==> src/rtl/mem_port_arbiter.sv <==
`default_nettype none
// ============================================================================
// Module      : mem_port_arbiter
// Description : Shares one memory port between the fetch (IF) and the
//               load/store (ME) requesters. ME has priority. Define
//               ARB_FAIRNESS_EN to bound IF starvation to STARVE_MAX ME grants.
// Revision    : 1.0 - initial release
// ============================================================================
module mem_port_arbiter #(
    parameter int AW         = 32,
    parameter int DW         = 32,
    parameter int STARVE_MAX = 4
) (
    input  logic            clk,
    input  logic            rst,
    input  logic            if_req,
    input  logic [AW-1:0]   if_addr,
    output logic [DW-1:0]   if_rdata,
    output logic            if_ack,
    input  logic            me_req,
    input  logic            me_wr,
    input  logic [DW/8-1:0] me_wmask,
    input  logic [AW-1:0]   me_addr,
    input  logic [DW-1:0]   me_wdata,
    output logic [DW-1:0]   me_rdata,
    output logic            me_ack,
    output logic            mem_req,
    output logic            mem_wr,
    output logic [DW/8-1:0] mem_wmask,
    output logic [AW-1:0]   mem_addr,
    output logic [DW-1:0]   mem_wdata,
    input  logic [DW-1:0]   mem_rdata,
    input  logic            mem_ready,
    output logic            pause_if,
    output logic            pause_me
);

    typedef enum logic [1:0] {
        IDLE   = 2'd0,
        GNT_IF = 2'd1,
        GNT_ME = 2'd2,
        DONE   = 2'd3
    } state_t;

    state_t state;
    logic   force_if;
    logic   grant_if;
    logic   grant_me;

`ifdef ARB_FAIRNESS_EN
    localparam int            CW         = (STARVE_MAX < 1) ? 1 : $clog2(STARVE_MAX + 1);
    localparam logic [CW-1:0] STARVE_LIM = CW'(STARVE_MAX);

    logic [CW-1:0] starve_cnt;

    // IF overrides ME priority once it has waited through STARVE_MAX ME grants
    assign force_if = if_req && (starve_cnt == STARVE_LIM);

    always_ff @(posedge clk or negedge rst) begin
        if (!rst) begin
            starve_cnt <= '0;
        end else if (grant_if) begin
            starve_cnt <= '0;
        end else if (grant_me && if_req && (starve_cnt != STARVE_LIM)) begin
            starve_cnt <= starve_cnt + CW'(1);
        end
    end
`else
    assign force_if = 1'b0;
`endif

    assign grant_me = (state == IDLE) && me_req && !force_if;
    assign grant_if = (state == IDLE) && if_req && (force_if || !me_req);

    assign pause_if = if_req & ~if_ack;
    assign pause_me = me_req & ~me_ack;

    always_ff @(posedge clk or negedge rst) begin
        if (!rst) begin
            state     <= IDLE;
            mem_req   <= 1'b0;
            mem_wr    <= 1'b0;
            mem_wmask <= '0;
            mem_addr  <= '0;
            mem_wdata <= '0;
            if_rdata  <= '0;
            me_rdata  <= '0;
            if_ack    <= 1'b0;
            me_ack    <= 1'b0;
        end else begin
            case (state)
                IDLE: begin
                    if (grant_me) begin
                        state     <= GNT_ME;
                        mem_req   <= 1'b1;
                        mem_wr    <= me_wr;
                        mem_wmask <= me_wmask;
                        mem_addr  <= me_addr;
                        mem_wdata <= me_wdata;
                    end else if (grant_if) begin
                        state     <= GNT_IF;
                        mem_req   <= 1'b1;
                        mem_wr    <= 1'b0;
                        mem_wmask <= '0;
                        mem_addr  <= if_addr;
                    end
                end
                GNT_IF: begin
                    if (mem_ready) begin
                        state    <= DONE;
                        mem_req  <= 1'b0;
                        if_rdata <= mem_rdata;
                        if_ack   <= 1'b1;
                    end
                end
                GNT_ME: begin
                    if (mem_ready) begin
                        state   <= DONE;
                        mem_req <= 1'b0;
                        // stores complete without disturbing the last load value
                        if (!mem_wr) begin
                            me_rdata <= mem_rdata;
                        end
                        me_ack  <= 1'b1;
                    end
                end
                DONE: begin
                    state  <= IDLE;
                    if_ack <= 1'b0;
                    me_ack <= 1'b0;
                end
                default: begin
                    state <= IDLE;
                end
            endcase
        end
    end

endmodule
`default_nettype wire

==> config.mk <==
export PLATFORM = asap7
export DESIGN_NAME = mem_port_arbiter
export DESIGN_NICKNAME = d
export VERILOG_FILES = /design/src/rtl/mem_port_arbiter.sv
export SDC_FILE = /design/constraint.sdc
export NUM_CORES = 1
export LEC_CHECK = 0
export ABC_AREA = 1
export BUFFER_PORTS_ARGS = -buffer_cell BUFx2_ASAP7_75t_R
export CORE_ASPECT_RATIO = 0.9
export CORE_MARGIN = 1
export CORE_UTILIZATION = 40
export CORNER = WC
export DETAILED_ROUTE_END_ITERATION = 7
export MAX_ROUTING_LAYER = M5
export PLACE_DENSITY = 0.7
export SYNTH_ARGS = -nofsm -noshare
export SYNTH_HDL_FRONTEND = slang
export SYNTH_SLANG_ARGS = --single-unit
==> constraint.sdc <==
# times in ps, capacitances in fF
create_clock -name clk -period 360 [get_ports clk]
set_input_delay 18 -clock clk [delete_from_list [all_inputs] [get_ports clk]]
set_output_delay 18 -clock clk [all_outputs]
set_load 5 [all_outputs]
Word-level counts from Yosys, hierarchy flattened
Index checks and enable logic that the tools add are counted.

Bits in latches: 0. Output and inout bits: 138. Memories: 0. Bits in read-only memories: 0. Register bits: 138. Bits in writable memories: 0. Word-level logic and storage cells: 57.

Mux-type cells: 17. Eq/ne operators: 7. Shifts and indexed selects: 0. Add/subtract/negate cells: 0. Reductions and logical operators: 18. Bitwise logic cells: 5. Divide/modulo/power cells: 0. Multiply operators: 0. $lt $le $gt $ge: 0.

Operators by type and width (number): 32-bit two-way mux (2); 2-bit AND reduction (6); 4-bit two-way mux (2); 2-bit nonzero test (4); 1-bit two-way mux (6); 2-bit two-way mux (3); 1-bit one-hot mux with 2 select lines (3); 2-bit one-hot mux with 3 select lines (1); 3-bit AND reduction (2); 2-bit equality test, second input constant (2); 2-bit != test, second input constant (2); 1-bit logical AND (3); 3-bit by 2-bit != test with 1-bit output, second input constant (1); 1-bit NOT (3); 1-bit bitwise AND (2); 2-bit by 1-bit equality test with 1-bit output, second input constant (1); 2-bit zero test (1); 2-bit by 1-bit != test with 1-bit output, second input constant (1); 2-bit OR reduction (1); 1-bit zero test (1).

Logic depth before layout (Yosys ltp)
Word-level depth: 6. Depth in mapped cells: 7.

Worst setup path before layout
OpenSTA, ideal clock, no wires.

Kind: reg-to-reg. From: reg state[0]. To: reg if_rdata[16]. Setup slack: -5.8 ps. Stages on the path, launching flop included: 6. Arrival time: 331.1 ps. Path buffers: 2. Clock period less this slack: 365.8 ps. Setup time: 34.6 ps. Required time: 325.4 ps. Cells stage by stage: DFFASRHQNx1 -> INVx2 -> AND3x1 -> BUFx3 -> BUFx2 -> OA21x2.

Cells in the longest elaborated chain, start to end: 2.

Ends and longest elaborated chain: start, declared (line 45) `state_t state;`; start signal, assigned (line 80) `state <= IDLE;`; start signal, assigned (line 94) `state <= GNT_ME;`; start signal, assigned (line 101) `state <= GNT_IF;`; 2-bit by 1-bit equality test with 1-bit output (line 91) `case (state)`; 2-bit AND reduction (no source line); end signal, assigned (line 112) `if_rdata <= mem_rdata;`; end, declared (line 18) `output logic [DW-1:0] if_rdata,`.

No other way between the ends. A chain may end at the register's enable or synchronous reset.

Worst setup path in the final report
From: reg state[0]. To: reg mem_wdata[10].

Cells in the longest elaborated chain, start to end: 3.

Ends and longest elaborated chain: 2-bit zero test (*) (line 72, 91); 1-bit logical AND (line 72) `assign grant_me = (state == IDLE) && me_req && !force_if;`; 2-bit AND reduction (no source line) (*); end signal, assigned (line 99) `mem_wdata <= me_wdata;`; end, declared (line 31) `output logic [DW-1:0] mem_wdata,`.

Every way passes the cells marked *; elsewhere a longest branch is shown, timed or not.

==> results.ini <==
[floorplan]
die_h_um=16.8
coreArea_um2=239
die_w_um=18.4
start_util_pct=40.7
io_pins=276
fp.dieArea_um2=309
rows=54

[synthesis]
syn_avg_cell_area_um2=0.142
syn_area_um2=97.1
yosys_warnings=1
yosysSeqAreaShare_pct=53.9
synth_area_leaders=DFFASRHQNx1, OAI21x1, NAND2x1
ys_seq_elements=138
synth.largest_area_cell=DFFASRHQNx1
postSynthCellCount=683
ys_types=23
synth_top_area_share_pct=53.9

[power_and_ir_drop]
ir_worst_vdd_v=0.00798
p_leak_nw=1650
powerDensity_nw_per_um2=14000
power.total_w=0.00230

[placement]
dp_hpwl_mm=1.74
gp_congestion=0.596
dp_slack_ps=4.49
dpl_cell_area_um2=127
dp_cells=1198
port_buffers=275

[run]
cap_violations=0

[grt]
grt_usage_pct=12.8
grt_start_max_net_pins=68
grt_pass1_vias=8206
gr-total-overflow=0
grt_pass1_wl_mm=3.97

[clock_tree]
numCtsBuffers=17
cts_tree=built
cts_sinks=138
path_clk_slew_ps=23
root_buffer=BUFx4
clk_latency_ps=123
clock_path_buffers=2
htreeDepth=4

[worst_setup_path]
crit_family=flip-flops
crit_fanout=27
worst-path-buf-inv=1
arrival_ps=444
slowest_delay_ps=119
critical_path_required_ps=452
end_kind=register
path_cells=NAND2x2 > NOR2x2 > BUFx6f > NOR2x1 > AO21x1
startpoint_type=register
critical_path_class=register to register
slowest_stage=DFFASRHQNx1

[sta]
period_needed_ps=353
worstMarginPinSlew_ps=196
setup_slack_ps=7.38
maxSlewHeadroom_pct=38.8
slew_violations=0
fin_skew_ps=7.13
setup_violations=0
rsz0062_at_grt=yes
hold_violations=0
clock.fmax_mhz=2840
timing.final.crit_share_pct=97.9

[drt]
wl_m3_mm=1.49
drtIter0Drc=174
viasPerCell=5.76
drc=0
drt-m2-wl_um=994
postRouteAntennaNets=0
dr.pass1.iters=3
vias=9599
m4_length_um=370
wl_per_cell_um=1.79
routed.top_layer=M5
drt-total-wl_mm=2.98

[final_layout]
drive_gt1_share_pct=53.9
final_nets=1686
utilization_pct=68.8
fill_cells=1069
n_antenna_cell=0
instances_no_fill=1667
area_growth_pct=69.1
final_area_um2=164

[min_path]
hold_class=primary input to register

[status]
status=completed

[what timing repair did]
item | CTS | global route
setup buffers | 0 | 1
endpoints found under the hold margin | 206 | 72
setup endpoints to repair | 0 | 70
hold buffers | 247 | 190
[cell usage after synthesis]
library cell	count
NOR2x1	82
TIEHIx1	1
DFFASRHQNx1	138
AND2x2	7
AOI21x1	2
NAND2x2	2
NOR2x2	2
OAI21x1	82
BUFx3	10
INVx2	2
OR3x1	2
AO22x2	5
OA21x2	32
BUFx4f	1
BUFx2	17
BUFx6f	7
AO21x2	10
AO21x1	40
AOI211x1	1
AOI22x1	2
AND3x1	1
NAND2x1	82
INVx1	155
[area by class of cell]
cell class | instances | area (um2) | area share, %
tie cells | 138 | 6.04 | 3.68
multi-input cells | 352 | 34.9 | 21.3
clock buffers | 22 | 4.33 | 2.64
inverters | 157 | 6.90 | 4.20
well taps | 108 | 3.15 | 1.92
clock inverters | 8 | 0.714 | 0.435
repair buffers | 744 | 55.8 | 34.0
flip-flops and latches | 138 | 52.3 | 31.9
[worst reg2reg max path: cells and delay by family, from the launching register on]
kind	cells	stage delay, ps
and+or+nand+nor	3	118
DFF	1	119
AOI/OAI and AO/OA	1	31
buffers and inverters	1	54
[registers in the layout, summed over array words and instances (netlist names)]
signal and flops:
me_rdata 32, mem_wdata 32, mem_addr 32, mem_req 1
mem_wmask 4, me_ack 1, state 2, mem_wr 1
if_rdata 32, if_ack 1
[metrics by stage]
step                      TNS, ps  hold slack, ps
after floorplan              -208           -10.2
after global placement          0            47.0
after detailed placement        0            46.5
after CTS                       0           -75.4
after global routing        -9.16         -0.0842
final                           0            2.52
[final timing paths]
check / startpoint / endpoint / slack (ps) / depth (start not counted)
max: state[0]$_DFFE_PN0P_ / mem_wdata[10]$_DFFE_PN0P_ / 7 / 5
min: me_req / mem_addr[29]$_DFFE_PN0P_ / 3 / 6
max reg2reg: state[0]$_DFFE_PN0P_ / mem_wdata[10]$_DFFE_PN0P_ / 7 / 5
min reg2reg: if_rdata[14]$_DFFE_PN0P_ / if_rdata[14]$_DFFE_PN0P_ / 83 / 1
max in group asynchronous: rst / me_rdata[3]$_DFFE_PN0P_ / 247 / 7
min in group asynchronous: rst / if_rdata[9]$_DFFE_PN0P_ / 18 / 6
[cells in the final DEF, fill, tap and decap left out, drive strengths merged]
| cell type | n |
|---|---|
| AO22 | 5 |
| NAND2 | 84 |
| OAI21 | 82 |
| TIEHI | 138 |
| OR3 | 2 |
| OA21 | 32 |
| NOR2 | 84 |
| AOI22 | 2 |
| DFFASRHQN | 138 |
| AOI211 | 1 |
| AO21 | 50 |
| AOI21 | 2 |
| AND2 | 7 |
| AND3 | 1 |
| BUF | 766 |
| INV | 165 |
[power by group]
| group | internal, W | switching, W | leakage [nW] |
|---|---|---|---|
| logic | 0.000487 | 0.000759 | 1220 |
| clock network | 0.000204 | 0.000146 | 101 |
| registers | 0.000608 | 0.0000982 | 331 |
| total | 0.00130 | 0.00100 | 1650 |
[layer usage]
metal,vias to the layer above,GRT usage (%)
M7,-,-
M6,0,-
M5,0,3.22
M4,148,4.44
M3,801,18.2
M2,5008,22.9
M1,3642,-
[cell families after synthesis]
logic type / count (synthesis) / synth area share [%]
buffers and inverters: 192 / 10.5
and+or+nand+nor: 178 / 16.3
AOI/OAI and AO/OA: 174 / 19.3
DFF: 138 / 53.9
other: 1 / 0.0451
(Power assumes the default switching activity.)
